[src/rtl/census_window_seq_pkg.sv]
// -----------------------------------------------------------------------------
// census_pkg
// Shared definitions for the census window raster sequencer:
//   - state_e     : sequencer state (IDLE waits for start-of-frame, ACTIVE scans)
//   - win_half()  : offset from the window's trailing pixel back to its centre
//   - width_for() : bits needed to count 0 .. n-1
// No ports (package).
// -----------------------------------------------------------------------------
package census_pkg;

   typedef enum logic {
      IDLE   = 1'b0,
      ACTIVE = 1'b1
   } state_e;

   // HALF for a given window edge; the window geometry is a module parameter,
   // so this is a function rather than a fixed localparam.
   function automatic int win_half(input int win);
      return (win - 1) / 2;
   endfunction

   function automatic int width_for(input int n);
      return (n <= 2) ? 1 : $clog2(n);
   endfunction

endpackage

[src/rtl/census_window_seq_if.sv]
// -----------------------------------------------------------------------------
// census_window_seq_if
// Pixel qualifier in, sequencing/geometry out.
//   master : pixel source side (drives in_valid/in_sof, observes the rest)
//   slave  : sequencer side
// Signals:
//   in_valid, in_sof       pixel present / pixel is (0,0) of a new frame
//   shift_en               combinational delay-line shift enable
//   col, row               position of the last accepted pixel
//   eol, eof, frame_done   end-of-line / end-of-frame pulses
//   win_valid, win_col/row full census window resident and its centre
//   sof_err                start-of-frame seen mid-frame, frame restarted
// -----------------------------------------------------------------------------
interface census_window_seq_if #(
   parameter int CW = 10,
   parameter int RW = 9
);
   logic          in_valid;
   logic          in_sof;
   logic          shift_en;
   logic [CW-1:0] col;
   logic [RW-1:0] row;
   logic          eol;
   logic          eof;
   logic          win_valid;
   logic [CW-1:0] win_col;
   logic [RW-1:0] win_row;
   logic          frame_done;
   logic          sof_err;

   modport master (
      output in_valid, in_sof,
      input  shift_en, col, row, eol, eof, win_valid, win_col, win_row,
             frame_done, sof_err
   );

   modport slave (
      input  in_valid, in_sof,
      output shift_en, col, row, eol, eof, win_valid, win_col, win_row,
             frame_done, sof_err
   );
endinterface

[src/rtl/census_window_seq_wrap_counter.sv]
// -----------------------------------------------------------------------------
// wrap_counter
// Counts 0..MAX and wraps to 0 by explicit compare against MAX (never by
// power-of-two rollover). clr_i has priority and loads 0.
// Ports:
//   clk, rst   clock, asynchronous active-high reset
//   en_i       advance one step
//   clr_i      load 0
//   count_o    current count
//   at_max_o   count_o == MAX
// -----------------------------------------------------------------------------
module wrap_counter
   import census_pkg::*;
#(
   parameter int MAX   = 7,
   parameter int WIDTH = width_for(MAX + 1)
) (
   input  logic             clk,
   input  logic             rst,
   input  logic             en_i,
   input  logic             clr_i,
   output logic [WIDTH-1:0] count_o,
   output logic             at_max_o
);

   logic [WIDTH-1:0] count_q;
   logic [WIDTH-1:0] count_d;

   assign at_max_o = (count_q == WIDTH'(MAX));
   assign count_o  = count_q;

   always_comb begin
      count_d = count_q;
      if (clr_i) begin
         count_d = '0;
      end else if (en_i) begin
         count_d = at_max_o ? '0 : count_q + WIDTH'(1);
      end
   end

   always_ff @(posedge clk or posedge rst) begin
      if (rst) begin
         count_q <= '0;
      end else begin
         count_q <= count_d;
      end
   end

endmodule

[src/rtl/census_window_seq.sv]
// -----------------------------------------------------------------------------
// census_window_seq
// Raster-scan sequencer for the census line-buffer/delay-line datapath.
// Accepts a pixel qualifier stream, produces the delay-line shift enable,
// tracks the position of each accepted pixel and flags when a full WIN x WIN
// window is resident, reporting its centre. All outputs except shift_en are
// registered and describe the pixel accepted in the previous cycle.
// Ports:
//   clk     clock (rising edge)
//   rst     asynchronous active-high reset
//   bus_io  census_window_seq_if.slave (pixel qualifier in, geometry out)
// -----------------------------------------------------------------------------
module census_window_seq
   import census_pkg::*;
#(
   parameter int IMG_W = 640,
   parameter int IMG_H = 480,
   parameter int WIN   = 5,
   parameter int CW    = 10,
   parameter int RW    = 9
) (
   input  logic                   clk,
   input  logic                   rst,
   census_window_seq_if.slave     bus_io
);

   localparam int HALF = win_half(WIN);

   state_e        state_q;
   logic          eol_q;
   logic          eof_q;
   logic          frame_done_q;
   logic          sof_err_q;
   logic          win_valid_q;
   logic [CW-1:0] win_col_q;
   logic [RW-1:0] win_row_q;

   logic          accept;
   logic          sof;
   logic          col_max;
   logic          row_max;
   logic [CW-1:0] col_cnt;
   logic [RW-1:0] row_cnt;

   // Position of the pixel being accepted this cycle
   logic [CW-1:0] pix_col_d;
   logic [RW-1:0] pix_row_d;
   logic          eol_d;
   logic          eof_d;
   logic          win_valid_d;
   logic          sof_err_d;

   assign sof    = bus_io.in_sof;
   assign accept = bus_io.in_valid && (sof || (state_q == ACTIVE));

   assign bus_io.shift_en = accept && !rst;

   // Counters hold the position of the last accepted pixel; a start-of-frame
   // pixel loads (0,0) regardless of where the previous frame stopped.
   wrap_counter #(.MAX(IMG_W - 1), .WIDTH(CW)) u_col_cnt (
      .clk      (clk),
      .rst      (rst),
      .en_i     (accept && !sof),
      .clr_i    (accept && sof),
      .count_o  (col_cnt),
      .at_max_o (col_max)
   );

   wrap_counter #(.MAX(IMG_H - 1), .WIDTH(RW)) u_row_cnt (
      .clk      (clk),
      .rst      (rst),
      .en_i     (accept && !sof && col_max),
      .clr_i    (accept && sof),
      .count_o  (row_cnt),
      .at_max_o (row_max)
   );

   always_comb begin
      pix_col_d = '0;
      pix_row_d = '0;
      if (!sof) begin
         pix_col_d = col_max ? '0 : col_cnt + CW'(1);
         if (col_max) begin
            pix_row_d = row_max ? '0 : row_cnt + RW'(1);
         end else begin
            pix_row_d = row_cnt;
         end
      end
   end

   assign eol_d       = accept && (pix_col_d == CW'(IMG_W - 1));
   assign eof_d       = eol_d && (pix_row_d == RW'(IMG_H - 1));
   assign win_valid_d = accept && (pix_col_d >= CW'(WIN - 1))
                               && (pix_row_d >= RW'(WIN - 1));
   assign sof_err_d   = accept && sof && (state_q == ACTIVE);

   always_ff @(posedge clk or posedge rst) begin
      if (rst) begin
         state_q      <= IDLE;
         eol_q        <= 1'b0;
         eof_q        <= 1'b0;
         frame_done_q <= 1'b0;
         sof_err_q    <= 1'b0;
         win_valid_q  <= 1'b0;
         win_col_q    <= '0;
         win_row_q    <= '0;
      end else begin
         eol_q        <= eol_d;
         eof_q        <= eof_d;
         frame_done_q <= eof_d;
         sof_err_q    <= sof_err_d;
         win_valid_q  <= win_valid_d;
         // Centre is only meaningful with win_valid; otherwise hold
         if (win_valid_d) begin
            win_col_q <= pix_col_d - CW'(HALF);
            win_row_q <= pix_row_d - RW'(HALF);
         end
         case (state_q)
            IDLE: begin
               if (accept) begin
                  state_q <= ACTIVE;
               end
            end
            ACTIVE: begin
               // A mid-frame sof restarts the frame and stays ACTIVE
               if (eof_d) begin
                  state_q <= IDLE;
               end
            end
            default: state_q <= IDLE;
         endcase
      end
   end

   assign bus_io.col        = col_cnt;
   assign bus_io.row        = row_cnt;
   assign bus_io.eol        = eol_q;
   assign bus_io.eof        = eof_q;
   assign bus_io.frame_done = frame_done_q;
   assign bus_io.sof_err    = sof_err_q;
   assign bus_io.win_valid  = win_valid_q;
   assign bus_io.win_col    = win_col_q;
   assign bus_io.win_row    = win_row_q;

endmodule

[src/flat_wrapper.sv]
// flat-port wrapper written by rule: the top's interface ports become plain ports
module census_window_seq_flat import census_pkg::*;
#(
   parameter int IMG_W = 640,
   parameter int IMG_H = 480,
   parameter int WIN   = 5,
   parameter int CW    = 10,
   parameter int RW    = 9
)
  (clk, rst, bus_io_in_valid, bus_io_in_sof, bus_io_shift_en, bus_io_col, bus_io_row, bus_io_eol, bus_io_eof, bus_io_win_valid, bus_io_win_col, bus_io_win_row, bus_io_frame_done, bus_io_sof_err);
  census_window_seq_if #(.CW(CW), .RW(RW)) bus_io_i ();
  input  logic clk;
  input  logic rst;
  input wire logic [$bits(bus_io_i.in_valid)-1:0] bus_io_in_valid;
  input wire logic [$bits(bus_io_i.in_sof)-1:0] bus_io_in_sof;
  output wire logic [$bits(bus_io_i.shift_en)-1:0] bus_io_shift_en;
  output wire logic [$bits(bus_io_i.col)-1:0] bus_io_col;
  output wire logic [$bits(bus_io_i.row)-1:0] bus_io_row;
  output wire logic [$bits(bus_io_i.eol)-1:0] bus_io_eol;
  output wire logic [$bits(bus_io_i.eof)-1:0] bus_io_eof;
  output wire logic [$bits(bus_io_i.win_valid)-1:0] bus_io_win_valid;
  output wire logic [$bits(bus_io_i.win_col)-1:0] bus_io_win_col;
  output wire logic [$bits(bus_io_i.win_row)-1:0] bus_io_win_row;
  output wire logic [$bits(bus_io_i.frame_done)-1:0] bus_io_frame_done;
  output wire logic [$bits(bus_io_i.sof_err)-1:0] bus_io_sof_err;
  assign bus_io_i.in_valid = bus_io_in_valid;
  assign bus_io_i.in_sof = bus_io_in_sof;
  assign bus_io_shift_en = bus_io_i.shift_en;
  assign bus_io_col = bus_io_i.col;
  assign bus_io_row = bus_io_i.row;
  assign bus_io_eol = bus_io_i.eol;
  assign bus_io_eof = bus_io_i.eof;
  assign bus_io_win_valid = bus_io_i.win_valid;
  assign bus_io_win_col = bus_io_i.win_col;
  assign bus_io_win_row = bus_io_i.win_row;
  assign bus_io_frame_done = bus_io_i.frame_done;
  assign bus_io_sof_err = bus_io_i.sof_err;
  census_window_seq #(.IMG_W(IMG_W), .IMG_H(IMG_H), .WIN(WIN), .CW(CW), .RW(RW)) u_core (.clk(clk), .rst(rst), .bus_io(bus_io_i));
endmodule
[config.mk]
export PLATFORM = ihp-sg13g2
export DESIGN_NAME = census_window_seq_flat
export DESIGN_NICKNAME = d
export VERILOG_FILES = /design/src/rtl/census_window_seq_pkg.sv /design/src/rtl/census_window_seq_if.sv /design/src/rtl/census_window_seq_wrap_counter.sv /design/src/rtl/census_window_seq.sv /design/src/flat_wrapper.sv
export SDC_FILE = /design/constraint.sdc
export NUM_CORES = 1
export LEC_CHECK = 0
export ABC_CLOCK_PERIOD_IN_PS = 1600
export BUFFER_PORTS_ARGS = -buffer_cell sg13g2_buf_4
export CORE_MARGIN = 25
export CORE_UTILIZATION = 51
export CTS_CLUSTER_SIZE = 4
export DETAILED_ROUTE_END_ITERATION = 8
export PLACE_DENSITY = 0.8
export SYNTH_ARGS = -nofsm -noshare
export SYNTH_HDL_FRONTEND = slang
export SYNTH_SLANG_ARGS = --single-unit
export TNS_END_PERCENT = 20
[constraint.sdc]
create_clock -name clk -period 1.6 [get_ports clk]
set_input_delay 0.32 -clock clk [delete_from_list [all_inputs] [get_ports clk]]
set_output_delay 0.32 -clock clk [all_outputs]
set_load 0.02 [all_outputs]
==> results.json, run 1 <==
{
  "final_util_pct": 65.5,
  "worstPathArrival_ns": 1.72,
  "grt_antenna_before_repair": 0,
  "layout.nets": 410,
  "fmax_ghz": 0.622,
  "numCtsBuffers": 9,
  "crit_path_top_delay_cell": "or4_1",
  "finalWorstSetupSlack_ns": -0.00645,
  "synth-seq-cells": 43,
  "cts_tree": "built",
  "switching_share_pct": 18.8,
  "grt_pass1_vias": 2507,
  "syn_nets": 304,
  "drt_iter0_drc": 263,
  "cp-end-kind": "register",
  "pin_count": 48,
  "power_switching_mw": 0.425,
  "diodes": 0,
  "critPathBufInv": 3,
  "rsz0062_at_grt": "yes",
  "nFillCells": 459,
  "p_seq_share_pct": 65.7,
  "startpoint_type": "register",
  "dr_wl_metal3_mm": 4.53,
  "clock_sinks": 43,
  "maxCapViolations": 0,
  "fin_setup_tns_ns": -0.00929,
  "rows": 25,
  "min_path_type": "register to register",
  "clk_latency_ns": 0.23,
  "dpl_cell_area_um2": 5640,
  "failed_checks": "setup timing",
  "drv_fanout": 0,
  "grt_max_degree": 9,
  "cp_top_family": "simple AND/OR/NAND/NOR gates",
  "chipWidth_um": 146,
  "drt-metal2-wl_mm": 5.09,
  "finalCritPeriodShare_pct": 100,
  "stdcell_area_um2": 5940,
  "die-area_um2": 21400,
  "synthCells": 300,
  "setup_violations": 3,
  "via_per_inst": 6.12,
  "critical_path_class": "register to register",
  "nWellTaps": 0,
  "core_area_um2": 9070,
  "routed_wl_mm": 10.1,
  "syn-cell-area_um2": 4740,
  "grt_overflow": 0,
  "period_needed_ns": 1.61,
  "wl_per_cell_um": 24.7,
  "clkPwrFrac_pct": 20.8,
  "grt_pass1_wl_mm": 16.0,
  "dp_hpwl_mm": 8.02,
  "powerDensity_nw_per_um2": 382,
  "die_y_um": 146,
  "h-tree-depth": 3,
  "globalplace.congestion": 0.504,
  "worst_ep_required_time_ns": 1.71,
  "track_usage_pct": 6.55,
  "vias": 2514,
  "firstDrtPassIters": 5,
  "tightest_slew_ns": 0.331,
  "path_clk_slew_ns": 0.05,
  "port_buffers": 47,
  "vdd_drop_max_v": 0.00471,
  "drive_above_1_share_pct": 20.0,
  "ant_nets": 0,
  "fin_skew_ns": 0.00976,
  "area_growth_pct": 25.3,
  "yosys_warnings": 1,
  "drc": 0,
  "slew_headroom_pct": 86.8,
  "syn_avg_cell_area_um2": 15.8,
  "cp_max_fo": 8,
  "wl_metal4_um": 521,
  "p_int_mw": 1.84,
  "synth_cell_types": 30,
  "cp_cell_sequence": "nand4_1 -> buf_2 -> or4_1 -> buf_1 -> o21ai_1 -> a21o_1 -> a21oi_2 -> buf_4 -> mux2_1",
  "slew_violations": 0,
  "critPathMaxStageDelay_ns": 0.26,
  "cts_buffer_depth": 2,
  "p_leak_nw": 232,
  "ys_seq_area_share_pct": 44.4,
  "status": "finished with violations",
  "cts-root-buf": "buf_4",
  "finalHoldViolCount": 0,
  "floorplan.initialDensity_pct": 52.3,
  "synthFlopType": "dfrbpq_1",
  "pwr-share-comb_pct": 13.5,
  "timing.hold.ws_ns": 0.321
}
-- flip-flops by register name (all words and copies together) (netlist names) --
name                      cells
u_core.bus_io.eol             1
u_core.bus_io.win_col        10
u_core.bus_io.win_valid       1
u_core.u_col_cnt.count_o     10
u_core.state_q                1
u_core.bus_io.win_row         9
u_core.u_row_cnt.count_o      9
u_core.bus_io.eof             1
u_core.bus_io.sof_err         1
-- final cells by class --
cell class / count / area, µm² / area share [%]
clock buffers: 11 / 145 / 2.44
flip-flops and latches: 43 / 2110 / 35.6
inverters: 15 / 81.6 / 1.37
clock inverters: 5 / 27.2 / 0.458
repair buffers: 119 / 1240 / 20.8
multi-input cells: 218 / 2340 / 39.4
-- layer usage --
layer | part of all wire [%] | up-vias | global-route usage, %
Metal4 | 5.1 | 0 | 0.0855
Metal5 | 0 | - | 0
Metal1 | - | 1297 | -
Metal3 | 45 | 77 | 9.96
Metal2 | 50 | 1140 | 17.0
-- metrics by stage --
| stage | std cells | setup slack, ns | power [mW] |
|---|---|---|---|
| after floorplan | 300 | -0.0354 | 1.74 |
| after global placement | 384 | 0.0518 | 1.80 |
| after detailed placement | 384 | -0.0252 | 1.81 |
| after CTS | 403 | 0.00583 | 2.28 |
| after global routing | 411 | -0.122 | 2.37 |
| final | 411 | -0.00645 | 2.27 |
-- synth_stat cells (all sizes together) (7+ instances only) --
cell type,instances,area share [%]
a21o,9,2.4
a21oi,17,3.6
and2,7,1.3
buf,24,5.2
dfrbpq,43,44
inv,15,1.7
mux2,19,7.3
nand2,29,4.4
nand2b,7,1.3
nand3,12,2.3
nand4,8,1.8
nor2,18,2.8
nor4,8,2.3
o21ai,40,7.6
xnor2,8,2.4
-- what timing repair did --
item                                    CTS  global route
resized for setup                         2            12
setup buffers                             3             8
endpoints found under the hold margin     0             0
endpoints found under the setup margin   15            26
hold buffers                              0             0
pin swaps                                 4             7
cloned                                    0             0
-- kinds of logic (layout without fill, tap and decap cells) --
family                 after synthesis  count (layout)  share of synthesized area [%]
AO/OA/AOI/OAI                       69              69                           14.4
XOR/XNOR                            11              11                           3.37
buffers and inverters               39             150                           6.88
flip-flops                          43              43                           44.4
multiplexers                        19              19                           7.27
AND/OR/NAND/NOR                    119             119                           23.7
-- cells in the final DEF, fill, tap and decap left out, drive strengths merged, types with 3 or more instances in the layout --
| master | n |
|---|---|
| buf | 130 |
| dfrbpq | 43 |
| o21ai | 40 |
| nand2 | 29 |
| inv | 20 |
| mux2 | 19 |
| nor2 | 18 |
| a21oi | 17 |
| nand3 | 12 |
| a21o | 9 |
| nand4 | 8 |
| xnor2 | 8 |
| nor4 | 8 |
| nand2b | 7 |
| and2 | 7 |
| nor2b | 5 |
| or4 | 5 |
| or3 | 5 |
| nor3 | 5 |
| nand3b | 4 |
| xor2 | 3 |
-- power by group through the flow --
stage                     clock network (mW)  logic (mW)  registers, mW
after floorplan                            0       0.211           1.53
after global placement                     0       0.293           1.51
after detailed placement                   0       0.302           1.51
after CTS                              0.484       0.302           1.49
after global routing                   0.531       0.345           1.49
final                                  0.472       0.306           1.49
-- final timing paths --
check / start / end / slack [ns] / depth (start not counted)
worst max-delay path: u_core.u_col_cnt.count_o[3] / u_core.bus_io.win_col[3] / -0.006 / 9
worst min-delay path: u_core.bus_io.win_col[9] / u_core.bus_io.win_col[9] / 0.32 / 1
worst max register to register: u_core.u_col_cnt.count_o[3] / u_core.bus_io.win_col[3] / -0.006 / 9
worst min register to register: u_core.bus_io.win_col[9] / u_core.bus_io.win_col[9] / 0.32 / 1
max in group asynchronous: rst / u_core.bus_io.win_row[1] / 0.77 / 4
min in group asynchronous: rst / u_core.bus_io.win_col[5] / 0.44 / 2
(Power assumes the default switching activity.)
==> inputs of run 2 (changes only) <==
PLACE_DENSITY = 0.81   (was 0.8)
SYNTH_HIERARCHICAL = 1   (was not set)
==> results.json, run 2 <==
{
  "status": "complete, no violations",
  "final_common_cell": "buf_4",
  "worstPathArrival_ns": 1.59,
  "wl_per_cell_um": 23.5,
  "grt_antenna_before_repair": 0,
  "p_total_mw": 2.17,
  "powerDensity_nw_per_um2": 381,
  "grt_overflow": 0,
  "fin_skew_ns": 0.00557,
  "min_from": "bus_io_in_valid",
  "mostFrequentLayoutCells": "59 x buf_4, 48 x buf_1, 38 x dfrbpq_1, 25 x nor2_1, 23 x nand2_1",
  "drt_iter0_drc": 172,
  "vias": 2241,
  "min_to": "u_core/bus_io.sof_err",
  "via_per_inst": 5.96,
  "syn_avg_cell_area_um2": 16.8,
  "drc": 0,
  "min_path_type": "input pin to register",
  "ys_seq_area_share_pct": 46.3,
  "cts_buffer_depth": 2,
  "p_leak_nw": 210,
  "r2r_end": "u_core/bus_io.win_row[5]",
  "grt_pass1_wl_mm": 14.6,
  "syn_nets": 275,
  "setup_violations": 0,
  "drive_above_1_share_pct": 19.7,
  "layout.nets": 375,
  "die-area_um2": 20900,
  "rows": 24,
  "synth_cell_types": 31,
  "ant_nets": 0,
  "finalCritPeriodShare_pct": 92.8,
  "ff2ff_path_depth": 8,
  "core_area_um2": 8490,
  "worst_ep_required_time_ns": 1.71,
  "startpoint_type": "register",
  "clock_sinks": 43,
  "yosys_warnings": 6,
  "min_path_cells": 2,
  "diodes": 0,
  "vdd_drop_max_v": 0.00530,
  "h-tree-depth": 3,
  "critical_path_class": "register to register",
  "path_clk_slew_ns": 0.04,
  "cp-end-kind": "register",
  "yosysMostFrequentCell": "dfrbpq_1",
  "synth.top_cell.area_share_pct": 46.3,
  "synth_area_leaders": "dfrbpq_1 46%, mux2_1 8.8%, o21ai_1 4.2%, nor2_1 4.0%, xor2_1 3.8%",
  "pin_count": 48,
  "track_usage_pct": 6.07,
  "die_y_um": 144,
  "maxCapViolations": 0,
  "port_buffers": 47,
  "grt_max_degree": 9,
  "globalplace.congestion": 0.487,
  "synthCells": 271,
  "drv_fanout": 0,
  "floorplan.initialDensity_pct": 53.6,
  "slew_violations": 0,
  "cts-root-buf": "buf_4",
  "clk_latency_ns": 0.23,
  "tightest_slew_ns": 0.293,
  "synth-seq-cells": 43,
  "synthFlopType": "dfrbpq_1",
  "slew_headroom_pct": 88.3,
  "nWellTaps": 0,
  "grt_pass1_vias": 2276,
  "fmax_ghz": 0.674,
  "ff2ff_setup_slack_ns": 0.12,
  "timing.hold.ws_ns": 0.293,
  "yosys-top-cells-count": "43 x dfrbpq_1, 25 x nor2_1, 23 x nand2_1",
  "dp_hpwl_mm": 7.12,
  "cts_tree": "built",
  "finalHoldViolCount": 0,
  "area_growth_pct": 25.2,
  "numCtsBuffers": 9,
  "routed_wl_mm": 8.85,
  "cp_max_fo": 8,
  "chipWidth_um": 144,
  "firstDrtPassIters": 4,
  "rr_startpoint": "u_core/u_col_cnt/count_o[5]",
  "syn-cell-area_um2": 4550,
  "period_needed_ns": 1.48,
  "synth_top_area_cell": "dfrbpq_1"
}
## run 2: cell types whose count changed after synthesis, moves of 4 or more
cell	before	now
a21o_1	9	1
a21oi_1	14	10
buf_1	17	3
inv_1	15	9
nand2_1	29	23
nand3_1	12	18
nand4_1	8	13
nor2_1	18	25
nor3_1	5	9
o21ai_1	40	21
xnor2_1	8	4
xor2_1	3	12
## run 2: cells by family after synthesis
logic type	synth area share, %
xor+xnor	5.10
flops	46.3
buf+inv	4.46
compound gates	8.05
mux	8.76
simple gates	27.4
## run 2: stage by stage
stage	setup TNS (ns)	cells	utilization (%)	worst slack [ns]	area, µm²
6_report	0	376	67.1	0.115	5700
5_1_grt	-0.00281	376	67.1	-0.00281	5700
4_1_cts	0	372	66.3	0.0415	5630
3_5_place_dp	0	356	64.3	0.0561	5460
3_3_place_gp	0	356	64.3	0.105	5460
2_1_floorplan	0	271	-	0.0160	4580
## run 2: area by class of cell
type | instances | area, µm²
Fill cell | 419 | 2790
Inverter | 9 | 49.0
Clock inverter | 5 | 27.2
Multi-Input combinational cell | 209 | 2280
Clock buffer | 11 | 145
Timing Repair Buffer | 99 | 1090
Sequential cell | 43 | 2120
## run 2: worst max-delay path by stage
stage | start | end | slack [ns] | cells past startpoint
finish | u_core/u_col_cnt/count_o[5] | u_core/bus_io.win_row[5] | 0.12 | 8
global route | u_core/u_col_cnt/count_o[5] | u_core/bus_io.win_row[5] | -0.003 | 8
CTS | u_core/u_col_cnt/count_o[5] | u_core/bus_io.win_col[2] | 0.04 | 8
detailed placement | u_core/u_col_cnt/count_o[5] | u_core/bus_io.win_col[2] | 0.06 | 8
global placement | bus_io_in_sof | u_core/bus_io.win_col[2] | 0.11 | 7
floorplan | u_core/u_row_cnt/count_o[3] | u_core/bus_io.win_col[0] | 0.02 | 8
## run 2: per-layer routing
| metal | wire length (µm) | share of wire, % | up-vias | global-route usage [%] |
|---|---|---|---|---|
| Metal1 | - | - | 1202 | - |
| Metal2 | 4790 | 54 | 986 | 16.1 |
| Metal3 | 3830 | 43 | 53 | 9.01 |
| Metal4 | 227 | 2.6 | 0 | 0 |
| Metal5 | 0 | 0 | - | 0 |
## run 2: critical path: stages, from the launching register on
cell and delay (ns):
dfrbpq_2 0.23, nand4_1 0.19, nor3_2 0.14, a21o_2 0.17, nand4_1 0.13, o21ai_1 0.07, a221oi_1 0.15, buf_4 0.15
mux2_1 0.14
## run 2: what timing repair did
item | in CTS | in global routing
endpoints found under the setup margin | 0 | 26
hold buffers | 0 | 0
setup buffers | 0 | 4
resized for setup | 0 | 7
## run 2: power breakdown
part           total (mW)  internal, mW  switching (mW)
logic               0.216        0.0951           0.120
registers            1.50          1.47          0.0203
clock network       0.461         0.230           0.231
==> inputs of run 3 (changes only) <==
CORE_ASPECT_RATIO = 0.7   (was not set)
CORE_UTILIZATION = 45   (was 51)
PLACE_DENSITY = not set   (was 0.81)
PLACE_DENSITY_LB_ADDON = 0.1   (was not set)
==> results.json, run 3 (synthesis results as in run 2) <==
{
  "drv_fanout": 0,
  "cp_max_fo": 8,
  "diodes": 0,
  "setup_violations": 0,
  "cpMostUsedCell": "nand4_1",
  "stdcell_area_um2": 5740,
  "wl_metal4_um": 94,
  "port_buffers": 47,
  "worstPathArrival_ns": 1.63,
  "die_y_um": 134,
  "finalCritPeriodShare_pct": 94.3,
  "critical_path_class": "register to register",
  "period_needed_ns": 1.51,
  "timing.hold.ws_ns": 0.265,
  "via_per_inst": 5.90,
  "vdd_drop_max_v": 0.00931,
  "critPathMaxStageDelay_ns": 0.24,
  "crit_path_start": "u_core/u_col_cnt/count_o[4]",
  "final_common_cell": "buf_4",
  "dp.cells": 364,
  "drt-metal2-wl_mm": 4.78,
  "nFillCells": 529,
  "grt_pass1_wl_mm": 15.0,
  "cp-end-kind": "register",
  "nWellTaps": 0,
  "fin_skew_ns": 0.0103,
  "cts_tree": "built",
  "fin_setup_tns_ns": 0,
  "final_util_pct": 60.5,
  "rr_startpoint": "u_core/u_col_cnt/count_o[4]",
  "r2r_end": "u_core/bus_io.win_row[5]",
  "vias": 2267,
  "h-tree-depth": 3,
  "chipWidth_um": 170,
  "grt_max_degree": 9,
  "clk_latency_ns": 0.24,
  "floorplan.initialDensity_pct": 48.0,
  "clock_sinks": 43,
  "maxCapViolations": 0,
  "grt_antenna_before_repair": 0,
  "pin_count": 48,
  "fmax_ghz": 0.663,
  "fin_cells": 384,
  "ant_nets": 0,
  "drc": 0,
  "rows": 21,
  "area_growth_pct": 26.0,
  "dpl_cell_area_um2": 5520,
  "cts-root-buf": "buf_4",
  "dp_hpwl_mm": 7.56,
  "p_leak_nw": 263,
  "firstDrtPassIters": 4,
  "cts_buffer_depth": 2,
  "routed_wl_mm": 9.57,
  "grt_pass1_vias": 2340,
  "grt_overflow": 0,
  "finalHoldViolCount": 0,
  "startpoint_type": "register",
  "worst_ep_required_time_ns": 1.72,
  "multiInputGateArea_um2": 2260,
  "min_path_type": "input pin to register",
  "numCtsBuffers": 9,
  "powerDensity_nw_per_um2": 385,
  "globalplace.congestion": 0.503,
  "min_path_cells": 2,
  "ff2ff_path_depth": 9,
  "regArea_um2": 2120,
  "ctsHoldBuffers": 0,
  "layout.nets": 383,
  "dr_wl_metal3_mm": 4.69,
  "drt_iter0_drc": 145,
  "crit_end": "u_core/bus_io.win_row[5]",
  "core_area_um2": 9490,
  "track_usage_pct": 5.83,
  "crit_path_top_delay_cell": "dfrbpq_2",
  "mostFrequentLayoutCells": "57 x buf_4, 54 x buf_1, 38 x dfrbpq_1, 25 x nor2_1, 23 x nand2_1",
  "status": "complete, no violations",
  "path_clk_slew_ns": 0.05,
  "slew_headroom_pct": 89.7,
  "tightest_slew_ns": 0.258,
  "cp_cell_sequence": "nand4_1 -> nor3_2 -> a21o_2 -> nand4_1 -> o21ai_1 -> a221oi_1 -> buf_2 -> buf_1 -> mux2_1",
  "top_layer_used": "Metal4",
  "slew_violations": 0,
  "die-area_um2": 22800,
  "wl_per_cell_um": 24.9,
  "drive_above_1_share_pct": 19.3,
  "ff2ff_setup_slack_ns": 0.09
}
-- run 3: cell count changes in the layout (fill, tap and decap cells not counted) --
cell / before / now
nor4_2: 2 / 1
nor2b_1: 7 / 8
buf_2: 3 / 7
nor4_1: 2 / 3
buf_1: 48 / 54
nor2b_2: 1 / 0
buf_4: 59 / 57
-- run 3: cell type report --
class | instances | area share [%]
inverter | 9 | 0.854
multi-input combinational | 209 | 39.4
clock inverter | 5 | 0.474
sequential | 43 | 36.9
clock buffer | 11 | 2.53
timing repair buffer | 107 | 19.8
-- run 3: worst min path at each step --
stage	to	slack, ns	start
2_1_floorplan	u_core/bus_io.sof_err	0.30	u_core/state_q
3_3_place_gp	u_core/bus_io.win_col[2]	0.31	u_core/bus_io.win_col[2]
3_5_place_dp	u_core/bus_io.win_row[2]	0.31	u_core/bus_io.win_row[2]
4_1_cts	u_core/bus_io.sof_err	0.26	bus_io_in_valid
5_1_grt	u_core/bus_io.sof_err	0.25	bus_io_in_valid
6_report	u_core/bus_io.sof_err	0.27	bus_io_in_valid
-- run 3: metrics by stage --
step	worst slack, ns	power, mW
after floorplan	0.0160	1.66
after global placement	0.0289	1.73
after detailed placement	0.0252	1.74
after CTS	0.0156	2.22
after global routing	-0.0123	2.29
final	0.0918	2.21
-- run 3: metal layers --
metal | up-vias | GRT usage [%]
Metal5 | - | 0
Metal4 | 0 | 0
Metal3 | 24 | 10.4
Metal2 | 1021 | 13.2
Metal1 | 1222 | -
-- run 3: timing repair --
item,in CTS,in global routing
setup buffers,0,4
resized for setup,0,3
setup endpoints to repair,0,19
hold endpoints to repair,0,0
-- run 3: report_power, final --
group	switching (mW)	total, mW	internal, mW
registers	0.0134	1.49	1.47
clock network	0.260	0.491	0.230
logic	0.131	0.229	0.0981
-- run 3: critical path: cells and delay by family, from the launching register on --
kind / cells / cell delay [ns]
AO/OA/AOI/OAI: 3 / 0.34
buffers and inverters: 2 / 0.25
flip-flops: 1 / 0.24
multiplexers: 1 / 0.15
AND/OR/NAND/NOR: 3 / 0.43
